### src/rtl/serial_frame_receiver.sv
// -----------------------------------------------------------------------------
// serial_frame_receiver
//
// Rebuilds framed words from an LSB-first serial bitstream. A frame is a start
// bit (1), DATA_W data bits LSB first, an optional parity bit and a stop bit
// (0). The line idles low. Each good frame is delivered through a single-word
// valid/ready output buffer.
//
// Parameters
//   DATA_W      data bits per frame (2..16)
//   PARITY_EN   1: a parity bit follows the data, 0: no parity bit
//   ODD_PARITY  1: odd parity, 0: even parity (used only when PARITY_EN=1)
//
// Ports
//   clk         rising-edge clock
//   reset       asynchronous, active-high reset
//   serial_in   line bit, sampled only while bit_valid=1
//   bit_valid   qualifies serial_in, one cycle per transmitted bit
//   data_out    received word, stable while data_valid=1
//   data_valid  data_out holds an unconsumed word
//   data_ready  consumer accepts the word when data_valid & data_ready
//   parity_err  parity flag of the word on data_out (meaningful with data_valid)
//   frame_err   one-cycle pulse: the sampled stop bit was 1
//   overrun     one-cycle pulse: a good frame was dropped, buffer full
//   busy        1 whenever a frame is in progress
// -----------------------------------------------------------------------------
module serial_frame_receiver #(
  parameter int DATA_W     = 4,
  parameter int PARITY_EN  = 1,
  parameter int ODD_PARITY = 0
) (
  input  logic              clk,
  input  logic              reset,
  input  logic              serial_in,
  input  logic              bit_valid,
  output logic [DATA_W-1:0] data_out,
  output logic              data_valid,
  input  logic              data_ready,
  output logic              parity_err,
  output logic              frame_err,
  output logic              overrun,
  output logic              busy
);

  // state    | meaning
  // S_IDLE   | line idle, waiting for a sampled 1 (start bit)
  // S_DATA   | collecting data bits into shreg, LSB first
  // S_PARITY | checking the parity bit against the collected data
  // S_STOP   | sampling the stop bit, then deliver / drop / flag the frame
  typedef enum logic [1:0] {
    S_IDLE   = 2'd0,
    S_DATA   = 2'd1,
    S_PARITY = 2'd2,
    S_STOP   = 2'd3
  } state_t;

  localparam int                CNT_W   = (DATA_W > 1) ? $clog2(DATA_W) : 1;
  localparam logic [CNT_W-1:0]  LAST    = CNT_W'(DATA_W - 1);
  localparam logic              ODD_BIT = (ODD_PARITY != 0);
  localparam logic              PAR_ON  = (PARITY_EN != 0);

  state_t              state_q, state_d;
  logic [CNT_W-1:0]    cnt_q, cnt_d;
  logic [DATA_W-1:0]   shreg_q, shreg_d;
  logic                p_err_q, p_err_d;
  logic [DATA_W-1:0]   data_q, data_d;
  logic                perr_out_q, perr_out_d;
  logic                valid_q, valid_d;
  logic                frame_err_q, frame_err_d;
  logic                overrun_q, overrun_d;

  logic                good_stop;
  logic                accept;

  always_ff @(posedge clk or posedge reset) begin
    if (reset) begin
      state_q     <= S_IDLE;
      cnt_q       <= '0;
      shreg_q     <= '0;
      p_err_q     <= 1'b0;
      data_q      <= '0;
      perr_out_q  <= 1'b0;
      valid_q     <= 1'b0;
      frame_err_q <= 1'b0;
      overrun_q   <= 1'b0;
    end else begin
      state_q     <= state_d;
      cnt_q       <= cnt_d;
      shreg_q     <= shreg_d;
      p_err_q     <= p_err_d;
      data_q      <= data_d;
      perr_out_q  <= perr_out_d;
      valid_q     <= valid_d;
      frame_err_q <= frame_err_d;
      overrun_q   <= overrun_d;
    end
  end

  always_comb begin
    state_d     = state_q;
    cnt_d       = cnt_q;
    shreg_d     = shreg_q;
    p_err_d     = p_err_q;
    data_d      = data_q;
    perr_out_d  = perr_out_q;
    valid_d     = valid_q;
    frame_err_d = 1'b0;
    overrun_d   = 1'b0;
    good_stop   = 1'b0;

    // Frame FSM advances only on qualified bit cycles.
    if (bit_valid) begin
      case (state_q)
        S_IDLE: begin
          if (serial_in) begin
            state_d = S_DATA;
            cnt_d   = '0;
            // Cleared here so a parity-less build always reports 0.
            p_err_d = 1'b0;
          end
        end
        S_DATA: begin
          shreg_d[cnt_q] = serial_in;
          if (cnt_q == LAST) begin
            state_d = PAR_ON ? S_PARITY : S_STOP;
          end else begin
            cnt_d = cnt_q + CNT_W'(1);
          end
        end
        S_PARITY: begin
          p_err_d = ((^shreg_q) ^ serial_in) != ODD_BIT;
          state_d = S_STOP;
        end
        S_STOP: begin
          // The stop bit is never treated as the next start bit.
          state_d = S_IDLE;
          if (serial_in) begin
            frame_err_d = 1'b1;
          end else begin
            good_stop = 1'b1;
          end
        end
        default: state_d = S_IDLE;
      endcase
    end

    // Output buffer: a load may coincide with the consumer taking the old
    // word, in which case the new word simply replaces it.
    accept = valid_q & data_ready;
    if (good_stop) begin
      if (!valid_q || data_ready) begin
        data_d     = shreg_q;
        perr_out_d = p_err_q;
        valid_d    = 1'b1;
      end else begin
        overrun_d = 1'b1;
      end
    end else if (accept) begin
      valid_d = 1'b0;
    end
  end

  assign data_out   = data_q;
  assign data_valid = valid_q;
  assign parity_err = perr_out_q;
  assign frame_err  = frame_err_q;
  assign overrun    = overrun_q;
  assign busy       = (state_q != S_IDLE);

`ifndef SYNTHESIS
  a_err_excl: assert property (@(posedge clk) disable iff (reset)
                               !(frame_err && overrun));
`endif

endmodule

### config.mk
export PLATFORM = asap7
export DESIGN_NAME = serial_frame_receiver
export DESIGN_NICKNAME = d
export VERILOG_FILES = /design/src/rtl/serial_frame_receiver.sv
export SDC_FILE = /design/constraint.sdc
export NUM_CORES = 1
export LEC_CHECK = 0
export BUFFER_PORTS_ARGS = -buffer_cell BUFx2_ASAP7_75t_R
export CAP_MARGIN = 25
export CORE_MARGIN = 2.5
export CORE_UTILIZATION = 60
export CORNER = TC
export DETAILED_ROUTE_END_ITERATION = 8
export GPL_TIMING_DRIVEN = 1
export PLACE_DENSITY = 0.9
export SLEW_MARGIN = 15
export SYNTH_ARGS = -nofsm -noshare
export SYNTH_HDL_FRONTEND = slang
export SYNTH_SLANG_ARGS = --single-unit
export TNS_END_PERCENT = 30
### constraint.sdc
# times in ps, capacitances in fF
create_clock -name clk -period 614 [get_ports clk]
set_input_delay 30.7 -clock clk [delete_from_list [all_inputs] [get_ports clk]]
set_output_delay 30.7 -clock clk [all_outputs]
set_load 0.5 [all_outputs]
==> results.md, run 1 <==
- Synth Instances: 88
- DRT antenna net count: 0
- Crit path time final: 242 ps
- DRT iter0 DRCs: 45
- Root Buffer: BUFx2
- Final core occ: 78.5%
- Commonest non-fill, non-tap cell in the layout: BUFx2
- Vias/cell: 5.37
- Most frequent cells in the layout: BUFx2, DFFASRHQNx1, TIEHIx1, INVx1, NAND2x1
- Data required time of the worst path: 643 ps
- TritonCTS buffer count: 3
- Synth cell types: 26
- Num rows: 16
- Worst EP arrival: 271 ps
- Register area share after synthesis: 49.2%
- CTS Buffer Depth: 2
- Gr usage total: 2.77%
- Routed wire per std cell: 1.37 um
- Initial DRT Pass Iterations: 2
- Ports: 14
- HPWL after detailed placement: 162 um
- Post-place setup slack: 372 ps
- Share of layout cells above drive strength 1: 31.4%
- Max Transition Viols Final: 0
- Drt total wl: 205 um
- Path type of the worst setup path: flip-flop to flip-flop
- Via Count: 805
- Grt total ovfl: 0
- I/O Buffers: 13
- Clock-pin slew on the worst setup and hold paths: 29 ps
- Final setup violation count: 0
- Die ar.: 93.6 um2
- Final TNS setup: 0 ps
- Total power: 148 uW
- Gpl congestion: 0.481
- Peak Freq: 4130 MHz
- Nets: 124
- Skew-Pair Late Insertion Delay: 44 ps
- Largest net degree at the start of global routing: 18
- HP Class: primary input to flip-flop
- Worst setup margin: 372 ps
- First-pass GRT wire length: 323 um
- Number of antenna cells inserted: 0
- Die height: 9.67 um
- Worst-margin pin slew: 144 ps
- Synth warn: 1
- Synth Cell Area: 13.1 um2
- Setup Buffers After CTS: 0
- Synthesis-to-finish area growth: 18.7%
- Final Hold Viols: 0
- Vias in the first global route: 747
- Period utilisation layout: 39.4%
- Syn avg cell area: 0.149 um2
- Type of destination of the critical path: flip-flop
- Worst Skew: 3.40 ps
- DP Cell Count: 145
- Leak pwr: 0.00979 uW
- Synthesized flop and latch total: 17
- Die width: 9.67 um
- RSZ-0062 raised after global routing: no
- Placeable Area: 19.8 um2
- Status: complete, no violations
- Fillers: 100
- # Max-Cap Violations: 0
- Rel. slew slack: 55.1%
- # DRC: 0
- Peak VDD IR: 2950 uV
- CTS Sinks: 17
- Max FO, Critical Path: 9
- CTS tree: done
- PwrDens: 9540 nW/um2
- Setup crit start kind: flip-flop
- Post-Layout Cell Count: 150
- Initial Utilization: 66.1%
- Htree depth: 1
## metal layers
metal / part of all wire [%] / track usage (%) / routed length, um / up-vias
M2: 37 / 5.24 / 76 / 440
M7: 0 / 0 / 0 / -
M3: 46 / 5.01 / 94 / 30
M5: 6.3 / 1.75 / 13 / 0
M1: - / - / - / 324
M6: 0 / 0 / 0 / 0
M4: 9.8 / 1.69 / 20 / 11
## timing repair
action | in CTS | in global routing
hold endpoints to repair | 1 | 0
hold buffers | 1 | 0
gates resized for setup | 0 | 0
## report_power, final
part | internal, uW | leakage, uW | switching [uW]
combinational | 40.3 | 0.00651 | 25.0
sequential | 49.5 | 0.00301 | 17.0
clock | 6.65 | 0.000273 | 10.0
## stage by stage
stage | cell area (um2) | hold WS (ps)
after floorplan | 13.8 | 27.5
after detailed placement | 15.2 | 50.6
after global routing | 15.6 | 11.6
after global placement | 15.2 | 49.0
final | 15.6 | 12.5
after CTS | 15.6 | 12.2
## critical path, cell delays in order (launching register included)
cell and delay [ps]:
DFFASRHQNx1 95, INVx1 35, AND4x1 49, AO21x1 25, OA21x2 21
## sequential cells by signal, summed over array words and instances (netlist names)
| signal | cells |
|---|---|
| data_out | 4 |
| shreg_q | 4 |
| cnt_q | 2 |
| state_q | 2 |
| data_valid | 1 |
| frame_err | 1 |
| overrun | 1 |
| p_err_q | 1 |
| parity_err | 1 |
## layout make-up
type / instances / area (um2) / share of cell area [%]
Inverter: 16 / 0.714 / 4.59
Tie cell: 17 / 0.744 / 4.78
Timing Repair Buffer: 14 / 1.02 / 6.56
Clock buffer: 4 / 0.292 / 1.87
Multi-Input combinational cell: 50 / 5.41 / 34.8
Tap cell: 32 / 0.933 / 6.00
Sequential cell: 17 / 6.44 / 41.4
## final timing paths
kind,startpoint,to,slack [ps],cells after the start
max,state_q[0],shreg_q[0],372,4
min,serial_in,frame_err,13,2
max reg2reg,state_q[0],shreg_q[0],372,4
min reg2reg,p_err_q,p_err_q,59,1
max in group asynchronous,reset,shreg_q[0],570,2
min in group asynchronous,reset,data_out[0],15,2
## synthesized netlist by cell type
| cell type | instances | area share [%] |
|---|---|---|
| DFFASRHQNx1 | 17 | 49 |
| INVx1 | 15 | 5.0 |
| NAND2x1 | 9 | 6.0 |
| OA21x2 | 7 | 5.5 |
| AO21x1 | 4 | 2.7 |
| AND2x4 | 3 | 3.3 |
| AND3x1 | 3 | 2.0 |
| AOI21x1 | 3 | 2.7 |
| OAI21x1 | 3 | 2.7 |
| OR4x1 | 3 | 2.3 |
| XNOR2x2 | 3 | 3.7 |
| BUFx6f | 2 | 2.2 |
| OAI22x1 | 2 | 2.2 |
| OR3x1 | 2 | 1.3 |
| AND2x2 | 1 | 0.67 |
| AND4x1 | 1 | 0.78 |
| BUFx3 | 1 | 0.67 |
| BUFx4f | 1 | 0.89 |
| INVx2 | 1 | 0.44 |
| NOR2x1 | 1 | 0.67 |
| NOR2x2 | 1 | 1.1 |
| OA211x2 | 1 | 0.89 |
| OR2x2 | 1 | 0.67 |
| OR5x1 | 1 | 0.89 |
| TIEHIx1 | 1 | 0.33 |
| XOR2x2 | 1 | 1.2 |
## cells by family after synthesis
family	count (synthesis)	synth area share, %
compound gates	20	16.6
flops	17	49.2
buf+inv	20	9.23
simple gates	26	19.8
other cells	1	0.334
xor+xnor	4	4.89
Note: power is estimated with default switching activity, not from simulation.
==> inputs of run 2 (changes only) <==
--- a/config.mk
+++ b/config.mk
@@ -5,14 +5,15 @@
 export SDC_FILE = /design/constraint.sdc
 export NUM_CORES = 1
 export LEC_CHECK = 0
+export ABC_AREA = 1
 export BUFFER_PORTS_ARGS = -buffer_cell BUFx2_ASAP7_75t_R
 export CAP_MARGIN = 25
 export CORE_MARGIN = 2.5
-export CORE_UTILIZATION = 60
+export CORE_UTILIZATION = 56
 export CORNER = TC
 export DETAILED_ROUTE_END_ITERATION = 8
 export GPL_TIMING_DRIVEN = 1
-export PLACE_DENSITY = 0.9
+export PLACE_DENSITY = 0.85
 export SLEW_MARGIN = 15
 export SYNTH_ARGS = -nofsm -noshare
 export SYNTH_HDL_FRONTEND = slang
==> constraint.sdc (replaced) <==
# times in ps, capacitances in fF
create_clock -name clk -period 250 [get_ports clk]
set_input_delay 12.5 -clock clk [delete_from_list [all_inputs] [get_ports clk]]
set_output_delay 12.5 -clock clk [all_outputs]
set_load 0.5 [all_outputs]
==> results.md, run 2 <==
- Most numerous cell in the Yosys netlist: DFFASRHQNx1
- DRT iter0 DRCs: 29
- Peak Freq: 4570 MHz
- Drt total wl: 210 um
- Cell Area, Placed: 15.9 um2
- Footprint of the multi-input gates: 5.74 um2
- Routed wire per std cell: 1.27 um
- CP peak stage delay: 77 ps
- Peak VDD IR: 7900 uV
- Synth top area share: 48.2%
- Final instance area: 16.6 um2
- Initial DRT Pass Iterations: 2
- Syn avg cell area: 0.144 um2
- Gpl congestion: 0.494
- Number of antenna cells inserted: 0
- # DRC: 0
- CTS tree: done
- Synth Instances: 93
- Most frequent cells in the layout: BUFx2, DFFASRHQNx1, TIEHIx1, INVx1, NAND2x1
- Final Hold Viols: 0
- Delay-heaviest family, CP: simple AND/OR/NAND/NOR gates
- Yosys top cell by area: DFFASRHQNx1
- CTS Buffer Depth: 2
- Die ar.: 97.7 um2
- Vias in the first global route: 865
- Via Count: 847
- Cell breakdown of the critical path: INVx1 > NAND2x1 > OAI21x1 > NOR2x1 > AND2x2 > NOR2x1
- Buffers & Inverters on Critical Path: 1
- HP Class: primary input to flip-flop
- Post-synthesis async set-or-reset flop share: 100%
- Synth Cell Area: 13.4 um2
- Synth top area cells: DFFASRHQNx1, OAI21x1, NAND2x1
- Ys flop type: DFFASRHQNx1
- Gr usage total: 2.83%
- Commonest non-fill, non-tap cell in the layout: BUFx2
- Grt total ovfl: 0
- Period utilisation layout: 87.4%
- TritonCTS buffer count: 3
- Sequential Area: 6.44 um2
- Leak pwr: 0.0102 uW
- Wire length on M4: 15 um
- Ports: 14
- Placeable Area: 22.1 um2
- DRT antenna net count: 0
- First-pass GRT wire length: 360 um
- RSZ-0062 raised after global routing: no
- Max FO, Critical Path: 4
- Setup crit start kind: flip-flop
- Htree depth: 1
- Register area share after synthesis: 48.2%
- Initial Utilization: 60.6%
- Nets: 138
- Die width: 9.89 um
- Synth warn: 1
- Num rows: 17
- Setup Buffers After CTS: 0
- Crit path time final: 219 ps
- # Max-Cap Violations: 0
- Synth cell types: 19
- Crit-path most repeated cell: NOR2x1
- PwrDens: 22,700 nW/um2
- M2 Wirelength: 79 um
- M3 WL: 101 um
- Worst EP arrival: 250 ps
- Max Transition Viols Final: 0
- HPWL after detailed placement: 171 um
- CTS Sinks: 17
- Worst Skew: 4.53 ps
- Rel. slew slack: 56.7%
- Final setup violation count: 0
- Synthesis-to-finish area growth: 24.0%
- Worst-margin pin slew: 138 ps
- Clock-pin slew on the worst setup and hold paths: 30 ps
- Vias/cell: 5.10
- Final TNS setup: 0 ps
- Root Buffer: BUFx2
- Data required time of the worst path: 282 ps
- Slowest cell on crit path: DFFASRHQNx1
- Largest net degree at the start of global routing: 18
- Skew-Pair Late Insertion Delay: 45 ps
- Status: complete, no violations
- Commonest cells post-synth: DFFASRHQNx1, INVx1, NAND2x1
- Type of destination of the critical path: flip-flop
- Share of layout cells above drive strength 1: 26.5%
- Synthesized flop and latch total: 17
- Path type of the worst setup path: flip-flop to flip-flop
- Die height: 9.89 um
- Fillers: 127
- I/O Buffers: 13
-- run 2: changes by cell type in the layout (fill, tap and decap cells not counted), sizes merged, moves of 6 or more --
| cell | before | now |
|---|---|---|
| NOR2 | 2 | 10 |
| OAI21 | 3 | 11 |
| OA21 | 7 | 0 |
| BUF | 18 | 24 |
| NAND2 | 9 | 15 |
-- run 2: layer usage --
metal / global-route usage (%) / part of all wire (%)
M2: 5.44 / 38
M3: 5.56 / 48
M4: 1.23 / 7.1
M5: 1.61 / 6.7
M6: 0 / 0
M7: 0 / 0
-- run 2: layout make-up --
type                    count  area share [%]
tie cells                  17            4.49
flip-flops and latches     17            38.9
multi-input cells          57            34.7
well taps                  34            5.98
clock buffers               4            1.76
inverters                  17            5.28
repair buffers             20            8.97
-- run 2: where the power goes --
part | switching, uW | internal, uW
Sequential | 26.2 | 116
Clock | 24.4 | 16.3
Combinational | 106 | 87.0
-- run 2: stage by stage --
stage	setup WS (ps)	hold slack [ps]	power (uW)	instances	utilization (%)
3_5_place_dp	32.8	43.7	339	157	72.2
5_1_grt	22.4	4.74	393	166	75.1
3_3_place_gp	36.5	42.1	335	157	72.2
4_1_cts	31.3	6.23	380	166	75.1
2_1_floorplan	36.3	15.8	314	109	-
6_report	31.4	6.58	376	166	75.1
-- run 2: worst paths after layout --
check / to / start / slack [ps] / cells after the start
worst min-delay path: overrun / data_ready / 7 / 4
worst max-delay path: cnt_q[1] / cnt_q[1] / 31 / 6
max in group asynchronous: shreg_q[2] / reset / 208 / 3
worst min register to register: parity_err / p_err_q / 56 / 1
min in group asynchronous: data_out[2] / reset / 12 / 3
worst max register to register: cnt_q[1] / cnt_q[1] / 31 / 6
-- run 2: cell families after synthesis --
logic type / after synthesis / share of synthesized area [%]
buffers and inverters: 18 / 8.51
DFF: 17 / 48.2
xor gates and xnor gates: 3 / 3.60
AOI/OAI and AO/OA: 20 / 15.9
other: 1 / 0.327
and+or+nand+nor: 34 / 23.4
-- run 2: tightest hold or removal path, stage by stage --
cell and delay, ps:
BUFx2 13, BUFx2 16, INVx1 9, AND3x1 17
-- run 2: timing repair --
item	CTS	global route
resized for setup	0	0
endpoints found under the hold margin	24	0
hold buffers	5	0
==> inputs of run 3 (changes only) <==
--- a/config.mk
+++ b/config.mk
@@ -12,9 +12,9 @@
 export CORE_UTILIZATION = 56
 export CORNER = TC
 export DETAILED_ROUTE_END_ITERATION = 8
-export GPL_TIMING_DRIVEN = 1
-export PLACE_DENSITY = 0.85
-export SLEW_MARGIN = 15
+export GPL_TIMING_DRIVEN = 0
+export PLACE_DENSITY = 0.79
+export SLEW_MARGIN = 10
 export SYNTH_ARGS = -nofsm -noshare
 export SYNTH_HDL_FRONTEND = slang
 export SYNTH_SLANG_ARGS = --single-unit
==> results.md, run 3 (synthesized netlist as in run 2, its figures left out) <==
- Gpl congestion: 0.494
- Num rows: 17
- Post-Layout Cell Count: 165
- Buffers & Inverters on Critical Path: 1
- Via Count: 844
- Die width: 9.89 um
- RSZ-0062 raised after global routing: no
- Setup Buffers After CTS: 0
- First-pass GRT wire length: 360 um
- Die ar.: 97.7 um2
- Slowest cell on crit path: DFFASRHQNx1
- Crit path to: data_out[3]
- R2r setup slk: 21 ps
- R2R depth: 5
- Cell Area, Placed: 16.0 um2
- WP depth: 5
- Nets: 137
- Share of layout cells above drive strength 1: 26.0%
- Post-place setup slack: 23.3 ps
- Power Internal: 238 uW
- Final setup violation count: 0
- Cell breakdown of the critical path: INVx2 > AND4x2 > NAND2x2 > NAND2x1 > OAI21x1
- CP startpoint: state_q[1]
- Combinational power share: 49.6%
- HPWL after detailed placement: 173 um
- Crit path time final: 229 ps
- Skew-Pair Late Insertion Delay: 45 ps
- Most frequent cells in the layout: BUFx2, DFFASRHQNx1, TIEHIx1, INVx1, NAND2x1
- DRT antenna net count: 0
- Reg power frac: 36.8%
- Final TNS setup: 0 ps
- Final Hold Viols: 0
- Worst setup margin: 20.8 ps
- Gr usage total: 2.89%
- Rel. slew slack: 55.8%
- Status: complete, no violations
- HP Class: primary input to flip-flop
- Synthesis-to-finish area growth: 25.6%
- Net Sw Frac: 40.1%
- Htree depth: 1
- Clock power share: 13.6%
- Grt total ovfl: 0
- Fillers: 128
- Number of gates resized after cts: 0
- Worst R2R End: data_out[3]
- Type of destination of the critical path: flip-flop
- CTS Sinks: 17
- Largest net degree at the start of global routing: 18
- Peak VDD IR: 7700 uV
- Commonest non-fill, non-tap cell in the layout: BUFx2
- Ports: 14
- DP Cell Count: 156
- Sequential Area: 6.44 um2
- Number of antenna cells inserted: 0
- Data required time of the worst path: 289 ps
- PwrDens: 23,700 nW/um2
- Vias in the first global route: 833
- DRT iter0 DRCs: 32
- Period utilisation layout: 91.7%
- CP peak stage delay: 87 ps
- Routed wire per std cell: 1.27 um
- Initial DRT Pass Iterations: 4
- Hold_sp: data_ready
- Leak pwr: 0.0106 uW
- Worst EP arrival: 268 ps
- # DRC: 0
- Setup crit start kind: flip-flop
- Vias/cell: 5.12
- CTS tree: done
- Placeable Area: 22.1 um2
- CTS Hold Bufs: 5
- # Max-Cap Violations: 0
- Net switching power figure: 159 uW
- Die height: 9.89 um
- Clock-pin slew on the worst setup and hold paths: 30 ps
- Worst Skew: 4.41 ps
- Drt total wl: 209 um
- Max FO, Critical Path: 10
- Footprint of the multi-input gates: 5.74 um2
- Max Transition Viols Final: 0
- I/O Buffers: 13
- CTS Buffer Depth: 2
- R2R Path Start: state_q[1]
- Root Buffer: BUFx2
- Worst hold margin: 6.07 ps
- Final instance area: 16.8 um2
- TritonCTS buffer count: 3
- Initial Utilization: 60.6%
- Path type of the worst setup path: flip-flop to flip-flop
- Delay-heaviest family, CP: simple AND/OR/NAND/NOR gates
- Peak Freq: 4360 MHz
- Worst-margin pin slew: 142 ps
run 3: worst reg2reg max path: stages (launching register included):
cell         delay (ps)
DFFASRHQNx1          87
INVx2                26
AND4x2               47
NAND2x2              27
NAND2x1              23
OAI21x1              13
run 3: area by class of cell:
class | instances | area share, %
multi-input cells | 57 | 34.2
tie cells | 17 | 4.43
clock buffers | 4 | 2.52
flip-flops and latches | 17 | 38.4
repair buffers | 18 | 7.81
inverters | 17 | 5.21
plain buffers | 1 | 1.56
well taps | 34 | 5.90
run 3: worst min-delay path by stage:
stage / cells past startpoint / slack (ps) / endpoint
2_1_floorplan: 1 / 16 / frame_err
3_3_place_gp: 3 / 42 / overrun
3_5_place_dp: 3 / 43 / overrun
4_1_cts: 4 / 4 / overrun
5_1_grt: 4 / 2 / overrun
6_report: 4 / 6 / overrun
run 3: metal layers:
layer / up-vias / global-route usage [%] / wire length, um
M7: - / 0 / 0
M6: 0 / 0 / 0
M5: 2 / 1.86 / 14
M4: 13 / 1.27 / 13
M3: 26 / 5.50 / 100
M2: 456 / 5.56 / 80
M1: 347 / - / -
run 3: metrics by stage:
stage	power [uW]	utilization (%)
6_report	397	76.1
5_1_grt	415	76.1
4_1_cts	401	76.1
3_5_place_dp	346	72.6
3_3_place_gp	342	72.6
2_1_floorplan	314	-
run 3: power groups by stage:
stage | combinational [uW] | sequential [uW] | clock (uW)
floorplan | 168 | 146 | 0
global placement | 194 | 148 | 0
detailed placement | 197 | 149 | 0
CTS | 199 | 147 | 55.5
global route | 208 | 148 | 58.8
finish | 197 | 146 | 54.1
